File: config.mk
export PLATFORM = ihp-sg13g2
export DESIGN_NAME = mem_port_arbiter
export DESIGN_NICKNAME = d
export VERILOG_FILES = /design/src/rtl/mem_arb_pkg.sv /design/src/rtl/arb_starve_ctr.sv /design/src/rtl/mem_port_arbiter.sv
export SDC_FILE = /design/constraint.sdc
export NUM_CORES = 1
export LEC_CHECK = 0
export ABC_AREA = 1
export ABC_CLOCK_PERIOD_IN_PS = 1200
export BUFFER_PORTS_ARGS = -buffer_cell sg13g2_buf_2
export CELL_PAD_IN_SITES_DETAIL_PLACEMENT = 0
export CELL_PAD_IN_SITES_GLOBAL_PLACEMENT = 1
export CORE_AREA = 25 25 142 145
export DETAILED_ROUTE_END_ITERATION = 8
export DIE_AREA = 0 0 167 170
export GPL_TIMING_DRIVEN = 0
export PLACE_DENSITY = 0.89
export REMOVE_ABC_BUFFERS = 1
export SLEW_MARGIN = 5
export SYNTH_ARGS = -nofsm -noshare
export SYNTH_HDL_FRONTEND = slang
export SYNTH_SLANG_ARGS = --single-unit
File: constraint.sdc
create_clock -name clk -period 1.2 [get_ports clk]
set_clock_uncertainty 0.1 [all_clocks]
set_input_delay 0.18 -clock clk [delete_from_list [all_inputs] [get_ports clk]]
set_output_delay 0.18 -clock clk [all_outputs]
set_load 0.005 [all_outputs]
File: src/rtl/mem_arb_pkg.sv
// Shared types and defaults for the two-port unified-memory arbiter.
// Owner encoding tags who gets the one-cycle-latency read response.
package mem_arb_pkg;

    localparam int DEF_ADDR_W     = 20;
    localparam int DEF_DATA_W     = 32;
    localparam int DEF_STARVE_MAX = 4;
    localparam int CNT_W          = 4;

    typedef enum logic [1:0] {
        OWN_NONE  = 2'd0,
        OWN_IF    = 2'd1,
        OWN_DM_RD = 2'd2,
        OWN_DM_WR = 2'd3
    } owner_e;

    function automatic owner_e grant_owner(input logic if_g, input logic dm_g, input logic we);
        if (if_g) begin
            return OWN_IF;
        end
        if (dm_g) begin
            return we ? OWN_DM_WR : OWN_DM_RD;
        end
        return OWN_NONE;
    endfunction

endpackage

File: src/rtl/arb_starve_ctr.sv
// Saturating count of consecutive cycles the fetch port was denied.
// sat tells the arbiter to hand the next contended cycle to fetch.
module arb_starve_ctr
    import mem_arb_pkg::*;
#(
    parameter int MAX = DEF_STARVE_MAX
) (
    input  logic             clk,
    input  logic             rst,
    input  logic             inc,
    input  logic             clr,
    output logic [CNT_W-1:0] cnt,
    output logic             sat
);

    localparam logic [CNT_W-1:0] MAX_C = CNT_W'(MAX);

    // NOTE: state registers use non-blocking assignments so every flop samples
    // pre-edge values; blocking here would create order-dependent races.
    always_ff @(posedge clk or posedge rst) begin
        if (rst) begin
            cnt <= '0;
        end else if (clr) begin
            cnt <= '0;
        end else if (inc && (cnt != MAX_C)) begin
            cnt <= cnt + 1'b1;
        end
    end

    assign sat = (cnt == MAX_C);

endmodule

File: src/rtl/mem_port_arbiter.sv
// Fixed-priority (data first) arbiter for fetch and load/store sharing one
// single-ported memory, with a starvation bound that forces a fetch grant.
module mem_port_arbiter
    import mem_arb_pkg::*;
#(
    parameter int ADDR_W     = DEF_ADDR_W,
    parameter int DATA_W     = DEF_DATA_W,
    parameter int STARVE_MAX = DEF_STARVE_MAX
) (
    input  logic                clk,
    input  logic                rst,

    input  logic                if_req,
    input  logic [ADDR_W-1:0]   if_addr,
    output logic                if_gnt,
    output logic                if_rvalid,
    output logic [DATA_W-1:0]   if_rdata,

    input  logic                dm_req,
    input  logic                dm_we,
    input  logic [DATA_W/8-1:0] dm_be,
    input  logic [ADDR_W-1:0]   dm_addr,
    input  logic [DATA_W-1:0]   dm_wdata,
    output logic                dm_gnt,
    output logic                dm_rvalid,
    output logic [DATA_W-1:0]   dm_rdata,

    output logic                mem_req,
    output logic                mem_we,
    output logic [DATA_W/8-1:0] mem_be,
    output logic [ADDR_W-1:0]   mem_addr,
    output logic [DATA_W-1:0]   mem_wdata,
    input  logic [DATA_W-1:0]   mem_rdata
);

    logic [CNT_W-1:0] starve_cnt;
    logic             starve_sat;
    owner_e           owner;
    owner_e           owner_d;

    arb_starve_ctr #(
        .MAX (STARVE_MAX)
    ) u_starve (
        .clk (clk),
        .rst (rst),
        .inc (if_req & ~if_gnt),
        .clr (if_gnt | ~if_req),
        .cnt (starve_cnt),
        .sat (starve_sat)
    );

    // NOTE: every output of a combinational block gets a default first, so no
    // path through the if/case leaves a signal unassigned and infers a latch.
    always_comb begin
        if_gnt = 1'b0;
        dm_gnt = 1'b0;
        if (!rst) begin
            if (if_req && dm_req) begin
                if (starve_sat) begin
                    if_gnt = 1'b1;
                end else begin
                    dm_gnt = 1'b1;
                end
            end else if (if_req) begin
                if_gnt = 1'b1;
            end else if (dm_req) begin
                dm_gnt = 1'b1;
            end
        end
    end

    // A fetch is always a plain full-word read: no write strobes leak through.
    always_comb begin
        mem_req   = if_gnt | dm_gnt;
        mem_we    = 1'b0;
        mem_be    = '0;
        mem_addr  = '0;
        mem_wdata = '0;
        if (if_gnt) begin
            mem_addr = if_addr;
        end else if (dm_gnt) begin
            mem_we    = dm_we;
            mem_be    = dm_be;
            mem_addr  = dm_addr;
            mem_wdata = dm_wdata;
        end
    end

    assign owner_d = grant_owner(if_gnt, dm_gnt, dm_we);

    always_ff @(posedge clk or posedge rst) begin
        if (rst) begin
            owner <= OWN_NONE;
        end else begin
            owner <= owner_d;
        end
    end

    always_comb begin
        if_rvalid = 1'b0;
        if_rdata  = '0;
        dm_rvalid = 1'b0;
        dm_rdata  = '0;
        case (owner)
            OWN_IF: begin
                if_rvalid = 1'b1;
                if_rdata  = mem_rdata;
            end
            OWN_DM_RD: begin
                dm_rvalid = 1'b1;
                dm_rdata  = mem_rdata;
            end
            OWN_DM_WR: begin
                dm_rvalid = 1'b1;
            end
            default: begin
            end
        endcase
    end

endmodule
# Word-level counts from Yosys, hierarchy flattened
# Index checks and enable logic that the tools add are counted.
[totals]
register_bits = 6
inputBits = 113
output_inout_bits = 126
elab_cells = 48
[op_classes]
add_sub_neg = 1
n_eq_ne = 5
muxes = 31
bitwise_logic = 5
n_reduce_logical = 4
[ops]
columns = ["cell", "n"]
rows = [
  ["two-way mux 32 bit", 4],
  ["two-way mux 20 bit", 2],
  ["two-way mux 1 bit", 17],
  ["two-way mux 4 bit", 4],
  ["two-way mux 2 bit", 4],
  ["adder 4 x 1 -> 4 bit (second input constant)", 1],
  ["== test 2 bit (second input constant)", 2],
  ["== test 4 x 3 -> 1 bit (second input constant)", 1],
  ["!= test 4 x 3 -> 1 bit (second input constant)", 1],
  ["== test 2 x 1 -> 1 bit (second input constant)", 1],
  ["logical AND 1 bit", 2],
  ["NOT 1 bit", 2],
  ["bitwise OR 1 bit", 2],
  ["nonzero test 2 bit", 1],
  ["OR reduction 2 bit", 1],
  ["AND 1 bit", 1],
]

# Longest topological paths before layout
# Gate-level depths: netlist (run 1).
[depth]
depth_word = 9
ltp_mapped = 8
ltp_nobuf = 7

# Modules after synthesis
# Synthesis (run 1) repeated with hierarchy kept, for this count alone.
[unflattened]
hier_cells = 259
hier_area_um2 = 2413.2
[by_module_without_submodules]
columns = ["module", "n_inst", "cells_per_inst", "area_per_inst_um2", "seq_area_each_um2"]
rows = [
  ["mem_port_arbiter", 1, 234, 2026.7, 98.0],
  ["arb_starve_ctr", 1, 25, 386.5, 196.0],
]

# Worst setup path before layout (run 1)
# Ideal clock, no wire load.
[synth_timing]
path_type = "register to output"
from = "register u_starve.cnt[0]"
to = "output dm_gnt"
t_arrival_ns = 0.661
t_required_ns = 0.920
path_slack_ns = 0.259
path_stages_with_launch = 8
n_path_buf = 3
cell_sequence = "dfrbpq_1 -> nor2_2 -> nand3_1 -> buf_2 -> nand2_2 -> buf_8 -> buf_8 -> inv_1"
[synth_via]
elab_chain_cells = 4
[synth_rtl]
columns = ["element", "line", "rtl"]
rows = [
  ["start: declaration", "arb_starve_ctr.sv:12", "output logic [CNT_W-1:0] cnt,"],
  ["start signal: assignment", "arb_starve_ctr.sv:26", "cnt <= cnt + 1'b1;"],
  ["== test 4 x 3 -> 1 bit", "arb_starve_ctr.sv:30", "assign sat = (cnt == MAX_C);"],
  ["two-way mux 1 bit", "mem_port_arbiter.sv:59", "if (starve_sat) begin"],
  ["two-way mux 1 bit", "mem_port_arbiter.sv:58", "if (if_req && dm_req) begin"],
  ["two-way mux 1 bit", "mem_port_arbiter.sv:57", "if (!rst) begin"],
  ["end: declaration", "mem_port_arbiter.sv:24", "output logic dm_gnt,"],
]
# No other way between the ends.

# Worst setup path in the final report (run 1)
[layout_timing]
from = "register u_starve.cnt[2]"
to = "output mem_addr[10]"
[layout_via]
elab_chain_cells = 6
elab_cells_between_ends = 9
cone_classes = "1 x eq/ne; 8 x mux"
[layout_rtl]
columns = ["element", "line", "rtl"]
rows = [
  ["== test 4 x 3 -> 1 bit *", "arb_starve_ctr.sv:30", ""],
  ["two-way mux 1 bit", "mem_port_arbiter.sv:59", ""],
  ["two-way mux 1 bit", "mem_port_arbiter.sv:58", ""],
  ["two-way mux 1 bit", "mem_port_arbiter.sv:57", ""],
  ["two-way mux 20 bit", "mem_port_arbiter.sv:81", "end else if (dm_gnt) begin"],
  ["two-way mux 20 bit *", "mem_port_arbiter.sv:79", "if (if_gnt) begin"],
  ["end: declaration", "mem_port_arbiter.sv:31", "output logic [ADDR_W-1:0] mem_addr,"],
]
# Mark *: on every way between the ends. The rest lies on a longest branch, timed or not.

==> flow_summary.toml, run 1 <==
[outcome]
outcome = "finished with violations"
violations = "negative setup slack"

[critical_path]
path_class = "reg2out"
crit_fanout = 8
cp_slowest_cell = "dfrbpq_1"
path_cells = "inv_2 -> nor2_2 -> buf_2 -> nand2_2 -> nand2_2 -> buf_8 -> buf_16 -> nand3_1 -> nand2_1 -> buf_2"
rr_endpoint = "u_starve.cnt[0]$_DFFE_PP0P_"
r2r_slack_ns = 0.08
critical_path.max_stage_delay_ns = 0.18
cp-end-kind = "output pin"
crit_required_ns = 0.92
arrival_ns = 1.00
r2r_start = "u_starve.cnt[2]$_DFFE_PP0P_"
start_kind = "flip-flop"
reg2reg_depth = 11

[cells_and_area]
area_growth_syn_to_layout_pct = 123
antennaDiodeCount = 0
register_area_um2 = 298
final_util = 0.373
multi_input_area_mm2 = 0.00161
final_cell_area_mm2 = 0.00508
instances_no_fill = 522
drive_gt1_frac = 0.586
fin_nets = 637
fillers = 937

[yosys]
synthTopCellsByArea = "nor2_1 23%, nand3_1 17%, nor2b_1 15%"
avgSynthCellArea_um2 = 8.98
synth_flop_cell = "dfrbpq_1"
synth.distinct_cells = 16
yosysMostFrequentCell = "nor2_1"
synth_area_leader_cell = "nor2_1"
syn_area_mm2 = 0.00228
synth-seq-cells = 6
synthTopCellsByCount = "71 x nor2_1, 42 x inv_1, 42 x nand3_1"
yosysTopAreaCellShare = 0.226
synth_seq_area_share = 0.129
syn_inst = 254
ys_warn_count = 1

[global_route]
use_metal2 = 0.135
grt_max_degree = 9
track_usage = 0.0625
antenna_found_initial = 0
use_metal4 = 0
grt.overflow.total = 0
grt_pass1_wl_mm = 19.3
top_usage_layer = "Metal2"
grt_pass1_vias = 2476
use_metal3 = 0.117

[floorplan]
die_x_um = 167
core_area_mm2 = 0.0136
fp.dieArea_mm2 = 0.0284
initial_core_util = 0.168
io_pins = 239
tap_cells = 0
rows = 31
die_y_um = 170

[clock_network]
root_buffer = "buf_4"
worstSkewPairLatency_ns = 0.16
postCtsHoldBufs = 0
clk_pin_slew_worst_paths_ns = 0.03
htreeDepth = 1
cts_tree = "built"
cts_num_sinks = 6
max-clock-path-buffers = 2
cts_made_buffers = 3

[timing]
slew_viol_final = 0
tightest_slew_ns = 0.197
hold_violations = 0
relSlewSlack = 0.921
min_period_ns = 1.28
fin_crit_sh = 1.07
rsz0062_at_grt = "true"
setup_ws_ns = -0.0806
fmax_ghz = 0.781
finalSetupViolCount = 59
hold-worst-slack_ns = 0.151
drv_fanout = 0
setup-tns-final_ns = -3.37

[power_and_ir_drop]
netSwitchingFraction = 0.288
leakagePower_nw = 569
pwr_density_cell_mw_per_mm2 = 198
ir_drop_v = 0.00134
power_frac_seq = 0.287
netSwitchingPower_mw = 0.290
power_frac_comb = 0.579
pwr-share-clk = 0.134
internal_power_mw = 0.716

[placed_design]
dp.cells = 502
placed_cell_area_mm2 = 0.00443
hpwlAfterDp_mm = 12.9
numPortBuffers = 238
gp_congestion = 0.630

[routing]
wire_per_inst_um = 27.6
dr_total_vias = 2342
firstDrtPassIters = 5
drtIter0Drc = 77
wl_mm = 14.4
drc_errors = 0
ant_nets = 0
via_per_inst = 4.49

[hold_path]
hold_path_class = "in2reg"
min_path_cells = 3
min-delay-start = "if_req"
hold-path-endpoint = "u_starve.cnt[2]$_DFFE_PP0P_"

[run]
maxCapViolCount = 0
[sequential cells by signal (all words and copies together), names as in the netlist]
| name | flops |
|---|---|
| owner | 2 |
| u_starve.cnt | 4 |
[power by group through the flow]
stage | combinational (mW) | clock [mW] | sequential, mW
detailed placement | 0.483 | 0 | 0.290
floorplan | 0.163 | 0 | 0.289
CTS | 0.535 | 0.135 | 0.289
global placement | 0.457 | 0 | 0.290
global route | 0.632 | 0.142 | 0.290
finish | 0.583 | 0.135 | 0.289
[critical path: cells and delay by family (launching register included)]
| kind | cells | cell delay [ns] |
|---|---|---|
| AND/OR/NAND/NOR | 5 | 0.30 |
| buffers and inverters | 5 | 0.37 |
| flip-flops | 1 | 0.18 |
[cell type report]
| type | count | share of cell area |
|---|---|---|
| Clock buffer | 3 | 0.00858 |
| Inverter | 43 | 0.0475 |
| Multi-Input combinational cell | 186 | 0.318 |
| Sequential cell | 6 | 0.0586 |
| Timing Repair Buffer | 284 | 0.567 |
[layer usage]
layer	share of wire	wire length (µm)	vias to the layer above
Metal5	0	0	-
Metal4	0.0029	42	0
Metal3	0.50	7220	12
Metal2	0.50	7150	1037
Metal1	-	-	1293
[what timing repair did]
action                     4_1_cts  5_1_grt
setup endpoints to repair       90      118
resized for setup               44       40
pin swaps                        4        3
setup buffers                    5       14
hold endpoints to repair         0        0
[through the flow]
stage	power, mW	setup slack (ns)
CTS	0.959	-0.0857
finish	1.01	-0.0806
detailed placement	0.773	-0.127
floorplan	0.452	-0.305
global route	1.06	-0.156
global placement	0.747	-0.866
[cells in the final DEF, fill, tap and decap left out, drive strengths merged]
cell and n:
a21oi 1, dfrbpq 6, nand4 1, nor2 74, inv 43, nand3 42
nand2 29, xnor2 2, nor2b 37, buf 287
[how the worst max path moves through the flow]
| stage | slack, ns | depth (start not counted) | endpoint | from |
|---|---|---|---|---|
| 2_1_floorplan | -0.30 | 4 | dm_gnt | u_starve.cnt[0]$_DFFE_PP0P_ |
| 5_1_grt | -0.16 | 10 | mem_addr[10] | u_starve.cnt[2]$_DFFE_PP0P_ |
| 4_1_cts | -0.09 | 9 | mem_wdata[21] | u_starve.cnt[2]$_DFFE_PP0P_ |
| 3_5_place_dp | -0.13 | 9 | mem_wdata[28] | dm_req |
| 3_3_place_gp | -0.87 | 5 | mem_be[0] | u_starve.cnt[0]$_DFFE_PP0P_ |
| 6_report | -0.08 | 10 | mem_addr[10] | u_starve.cnt[2]$_DFFE_PP0P_ |
[logic make-up (layout without fill, tap and decap cells)]
logic type / after synthesis / count (layout) / synth area share
AO/OA/AOI/OAI: 1 / 1 / 0.00398
XOR/XNOR: 2 / 2 / 0.0127
buffers and inverters: 62 / 330 / 0.201
flip-flops: 6 / 6 / 0.129
AND/OR/NAND/NOR: 183 / 183 / 0.653
No activity file was read; power rests on OpenSTA's default activity.
==> inputs of run 2 (changes only) <==
--- a/config.mk
+++ b/config.mk
@@ -10,9 +10,9 @@
 export BUFFER_PORTS_ARGS = -buffer_cell sg13g2_buf_2
 export CELL_PAD_IN_SITES_DETAIL_PLACEMENT = 0
 export CELL_PAD_IN_SITES_GLOBAL_PLACEMENT = 1
-export CORE_AREA = 25 25 142 145
+export CORE_AREA = 24 24 141 144
 export DETAILED_ROUTE_END_ITERATION = 8
-export DIE_AREA = 0 0 167 170
+export DIE_AREA = 0 0 165 168
 export GPL_TIMING_DRIVEN = 0
 export PLACE_DENSITY = 0.89
 export REMOVE_ABC_BUFFERS = 1
==> flow_summary.toml, run 2 (synthesis results as in run 1) <==
[outcome]
outcome = "finished with violations"
violations = "negative setup slack"

[power_and_ir_drop]
pwr-share-clk = 0.138
pwr_density_cell_mw_per_mm2 = 196
netSwitchingFraction = 0.289
ir_drop_v = 0.00319
power_frac_seq = 0.298
power_frac_comb = 0.564
internal_power_mw = 0.691
fin_total_pwr_mw = 0.974
leakagePower_nw = 576
netSwitchingPower_mw = 0.282

[clock_network]
root_buffer = "buf_4"
cts_made_buffers = 3
cts_tree = "built"
worstSkewPairLatency_ns = 0.16
postCtsHoldBufs = 0
max-clock-path-buffers = 2
htreeDepth = 1
clk_pin_slew_worst_paths_ns = 0.03
cts_num_sinks = 6

[timing]
tightest_slew_ns = 0.162
relSlewSlack = 0.935
setup_ws_ns = -0.0888
hold_violations = 0
fin_crit_sh = 1.07
min_period_ns = 1.29
finalSetupViolCount = 58
drv_fanout = 0
hold-worst-slack_ns = 0.122
slew_viol_final = 0
fmax_ghz = 0.776
setup-tns-final_ns = -3.59
rsz0062_at_grt = "true"

[floorplan]
initial_core_util = 0.167
die_y_um = 168
fp.dieArea_mm2 = 0.0277
die_x_um = 165
rows = 31
core_area_mm2 = 0.0137
io_pins = 239
tap_cells = 0

[critical_path]
start_kind = "flip-flop"
cp-end-kind = "output pin"
crit_required_ns = 0.92
arrival_ns = 1.01
path_class = "reg2out"
crit_fanout = 8

[hold_path]
hold_path_class = "in2reg"

[cells_and_area]
final_cell_mix = "246 x buf_2, 68 x nor2_1, 42 x nand3_1"
layout_commonest_cell = "buf_2"
reg_top3 = "u_starve.cnt: 4 flops, owner: 2 flops"
largest_reg_flops = 4
fin_nets = 639
area_growth_syn_to_layout_pct = 117
final_cell_area_mm2 = 0.00496
antennaDiodeCount = 0
top_register = "u_starve.cnt"
drive_gt1_frac = 0.553

[routing]
via_per_inst = 4.37
wl_mm = 13.8
wire_per_inst_um = 26.4
drtIter0Drc = 98
wl_metal2_mm = 6.68
wl_metal4_um = 43
firstDrtPassIters = 4
wl_metal3_mm = 7.11
drc_errors = 0
dr_total_vias = 2291
ant_nets = 0

[placed_design]
gp_congestion = 0.618
numPortBuffers = 238
hpwlAfterDp_mm = 12.5
placed_cell_area_mm2 = 0.00445

[run]
maxCapViolCount = 0

[global_route]
grt_pass1_vias = 2526
track_usage = 0.0625
grt_max_degree = 9
antenna_found_initial = 0
grt.overflow.total = 0
grt_pass1_wl_mm = 19.0
## run 2: cell types whose count changed in the layout (fill, tap and decap cells not counted)
cell	change
buf_1	+6
buf_16	-4
buf_2	-4
buf_8	+4
dfrbpq_1	-1
dfrbpq_2	+1
inv_1	+1
inv_2	-2
inv_4	+1
nor2_1	-2
nor2_2	+2
nor2b_1	+14
nor2b_2	-14
## run 2: cell type report
class | instances | area, µm²
fill | 953 | 8710
timing repair buffer | 286 | 2800
sequential | 6 | 299
inverter | 43 | 243
clock buffer | 3 | 43.5
multi-input combinational | 186 | 1570
## run 2: worst max-delay path, stage by stage (launching register included)
cell      delay, ns
dfrbpq_2       0.19
nor2_2         0.07
nand3_1        0.09
buf_2          0.10
buf_8          0.07
nand2_2        0.05
buf_8          0.09
buf_8          0.08
nor2b_1        0.03
buf_2          0.08
## run 2: metal layers
| layer | vias to the layer above | GRT usage | share of wire |
|---|---|---|---|
| Metal1 | 1301 | - | - |
| Metal2 | 976 | 0.136 | 0.48 |
| Metal5 | - | 0 | 0 |
| Metal3 | 14 | 0.115 | 0.51 |
| Metal4 | 0 | 0 | 0.0031 |
## run 2: worst paths after layout
kind                                        startpoint                           to  slack (ns)  cells past startpoint
min                                              dm_we           owner[0]$_DFF_PP0_        0.12                      3
max                        u_starve.cnt[0]$_DFFE_PP0P_                 mem_wdata[4]       -0.09                      9
min in group asynchronous                          rst  u_starve.cnt[1]$_DFFE_PP0P_        0.28                      2
max in group asynchronous                          rst           owner[0]$_DFF_PP0_        0.70                      2
min reg2reg                u_starve.cnt[0]$_DFFE_PP0P_  u_starve.cnt[0]$_DFFE_PP0P_        0.23                      3
max reg2reg                u_starve.cnt[2]$_DFFE_PP0P_  u_starve.cnt[3]$_DFFE_PP0P_        0.13                     10
## run 2: power groups by stage
stage | Sequential (mW) | Combinational (mW) | Clock, mW
after floorplan | 0.289 | 0.163 | 0
after global placement | 0.289 | 0.454 | 0
after detailed placement | 0.290 | 0.482 | 0
after CTS | 0.288 | 0.535 | 0.137
after global routing | 0.291 | 0.600 | 0.146
final | 0.290 | 0.549 | 0.135
## run 2: timing repair
action,4_1_cts,5_1_grt
endpoints found under the setup margin,83,91
setup buffers,16,3
pin swaps,5,7
resized for setup,44,23
## run 2: metrics by stage
stage,util,std cells,setup WS [ns]
4_1_cts,0.355,522,-0.130
5_1_grt,0.363,524,-0.162
2_1_floorplan,-,235,-0.305
3_5_place_dp,0.326,505,-0.236
3_3_place_gp,0.309,473,-0.779
6_report,0.363,524,-0.0888
==> inputs of run 3 (changes only) <==
--- a/config.mk
+++ b/config.mk
@@ -16,6 +16,7 @@
 export GPL_TIMING_DRIVEN = 0
 export PLACE_DENSITY = 0.89
 export REMOVE_ABC_BUFFERS = 1
+export SKIP_CTS_REPAIR_TIMING = 1
 export SLEW_MARGIN = 5
 export SYNTH_ARGS = -nofsm -noshare
 export SYNTH_HDL_FRONTEND = slang
==> flow_summary.toml, run 3 (synthesis results as in run 1) <==
[outcome]
outcome = "finished with violations"
violations = "negative setup slack"

[clock_network]
worstSkewPairLatency_ns = 0.16
cts_made_buffers = 3
cts_tree = "built"
root_buffer = "buf_4"
clk_pin_slew_worst_paths_ns = 0.03
max-clock-path-buffers = 2
htreeDepth = 1
cts_num_sinks = 6

[cells_and_area]
top_register = "u_starve.cnt"
reg_top3 = "u_starve.cnt: 4 flops, owner: 2 flops"
multi_input_area_mm2 = 0.00159
fillers = 951
largest_reg_flops = 4
final_cell_mix = "242 x buf_2, 69 x nor2_1, 42 x nand3_1"
fin_nets = 630
area_growth_syn_to_layout_pct = 116
layout_commonest_cell = "buf_2"
register_area_um2 = 296
antennaDiodeCount = 0
final_cell_area_mm2 = 0.00493
instances_no_fill = 515
drive_gt1_frac = 0.563

[critical_path]
crit_buf_inv = 6
cp-end-kind = "output pin"
path_cells = "inv_2 -> nor2_2 -> nand3_1 -> buf_2 -> buf_8 -> nand2_2 -> buf_8 -> buf_8 -> nor2b_1 -> buf_2"
r2r_slack_ns = 0.16
crit_required_ns = 0.92
critical_path.max_stage_delay_ns = 0.18
start_kind = "flip-flop"
critical-path-top-delay-family = "buffers and inverters"
reg2reg_depth = 8
crit_path_frequent_cell = "buf_8"
cp_slowest_cell = "dfrbpq_1"
rr_endpoint = "owner[0]$_DFF_PP0_"
arrival_ns = 1.09
r2r_start = "u_starve.cnt[2]$_DFFE_PP0P_"
crit_fanout = 8
path_class = "reg2out"

[floorplan]
tap_cells = 0
die_y_um = 168
io_pins = 239
fp.dieArea_mm2 = 0.0277
die_x_um = 165
rows = 31
core_area_mm2 = 0.0137
initial_core_util = 0.167

[routing]
highest_layer = "Metal4"
drc_errors = 0
ant_nets = 0
wl_metal4_um = 37
wl_mm = 13.8
via_per_inst = 4.44
wl_metal2_mm = 6.66
dr_total_vias = 2287
wl_metal3_mm = 7.09
drtIter0Drc = 93
firstDrtPassIters = 4
wire_per_inst_um = 26.8

[global_route]
grt_max_degree = 9
antenna_found_initial = 0
grt_pass1_wl_mm = 18.6
track_usage = 0.0612
grt_pass1_vias = 2463
grt.overflow.total = 0

[placed_design]
gp_congestion = 0.618
hpwlAfterDp_mm = 12.5
numPortBuffers = 238
placed_cell_area_mm2 = 0.00445
dp.cells = 505

[power_and_ir_drop]
power_frac_seq = 0.296
internal_power_mw = 0.692
netSwitchingFraction = 0.290
power_frac_comb = 0.565
leakagePower_nw = 578
ir_drop_v = 0.00308
pwr-share-clk = 0.139
netSwitchingPower_mw = 0.282
pwr_density_cell_mw_per_mm2 = 198

[timing]
fmax_ghz = 0.732
rsz0062_at_grt = "true"
hold_violations = 0
setup_ws_ns = -0.166
relSlewSlack = 0.935
finalSetupViolCount = 58
slew_viol_final = 0
min_period_ns = 1.37
tightest_slew_ns = 0.164
drv_fanout = 0
fin_crit_sh = 1.14

[run]
maxCapViolCount = 0

[hold_path]
hold-path-endpoint = "owner[0]$_DFF_PP0_"
hold_path_class = "in2reg"
min_path_cells = 3
min-delay-start = "dm_we"
run 3: cell types whose count changed in the layout (fill, tap and decap cells not counted), sizes merged:
cell  delta
buf      -9
run 3: worst max path at each step:
stage / start / end / slack [ns] / cells after the start
floorplan: u_starve.cnt[0]$_DFFE_PP0P_ / dm_gnt / -0.30 / 4
global placement: u_starve.cnt[0]$_DFFE_PP0P_ / mem_wdata[6] / -0.78 / 5
detailed placement: u_starve.cnt[0]$_DFFE_PP0P_ / mem_wdata[27] / -0.24 / 9
CTS: u_starve.cnt[0]$_DFFE_PP0P_ / mem_wdata[27] / -0.42 / 9
global route: u_starve.cnt[2]$_DFFE_PP0P_ / mem_wdata[22] / -0.26 / 10
finish: u_starve.cnt[2]$_DFFE_PP0P_ / mem_wdata[22] / -0.17 / 10
run 3: worst register-to-register path: stages (launching register included):
cell and delay, ns:
dfrbpq_1 0.18, inv_2 0.04, nor2_2 0.08, nand3_1 0.11, buf_2 0.11, buf_8 0.08
buf_2 0.10, nand3_1 0.06, nand2_1 0.06
run 3: final cells by class:
class / count / share of cell area
Clock buffer: 3 / 0.00884
Timing Repair Buffer: 277 / 0.559
Multi-Input combinational cell: 186 / 0.323
Inverter: 43 / 0.0493
Sequential cell: 6 / 0.0600
run 3: metrics by stage:
step | setup slack (ns) | setup TNS (ns) | hold slack (ns) | utilization | power, mW
after floorplan | -0.305 | -11.37 | 0.193 | - | 0.452
after global placement | -0.779 | -42.18 | 0.228 | 0.309 | 0.744
after detailed placement | -0.236 | -7.63 | 0.241 | 0.326 | 0.772
after CTS | -0.416 | -19.78 | 0.126 | 0.329 | 0.908
after global routing | -0.257 | -13.42 | 0.124 | 0.361 | 1.03
final | -0.166 | -7.95 | 0.124 | 0.361 | 0.974
run 3: per-layer routing:
metal / up-vias / global-route usage
Metal5: - / 0
Metal4: 0 / 0
Metal3: 12 / 0.113
Metal2: 990 / 0.133
Metal1: 1285 / -
run 3: power by group through the flow:
stage | combinational, mW | sequential (mW) | clock [mW]
6_report | 0.550 | 0.289 | 0.135
4_1_cts | 0.484 | 0.288 | 0.137
3_3_place_gp | 0.454 | 0.289 | 0
2_1_floorplan | 0.163 | 0.289 | 0
3_5_place_dp | 0.482 | 0.290 | 0
5_1_grt | 0.598 | 0.289 | 0.148
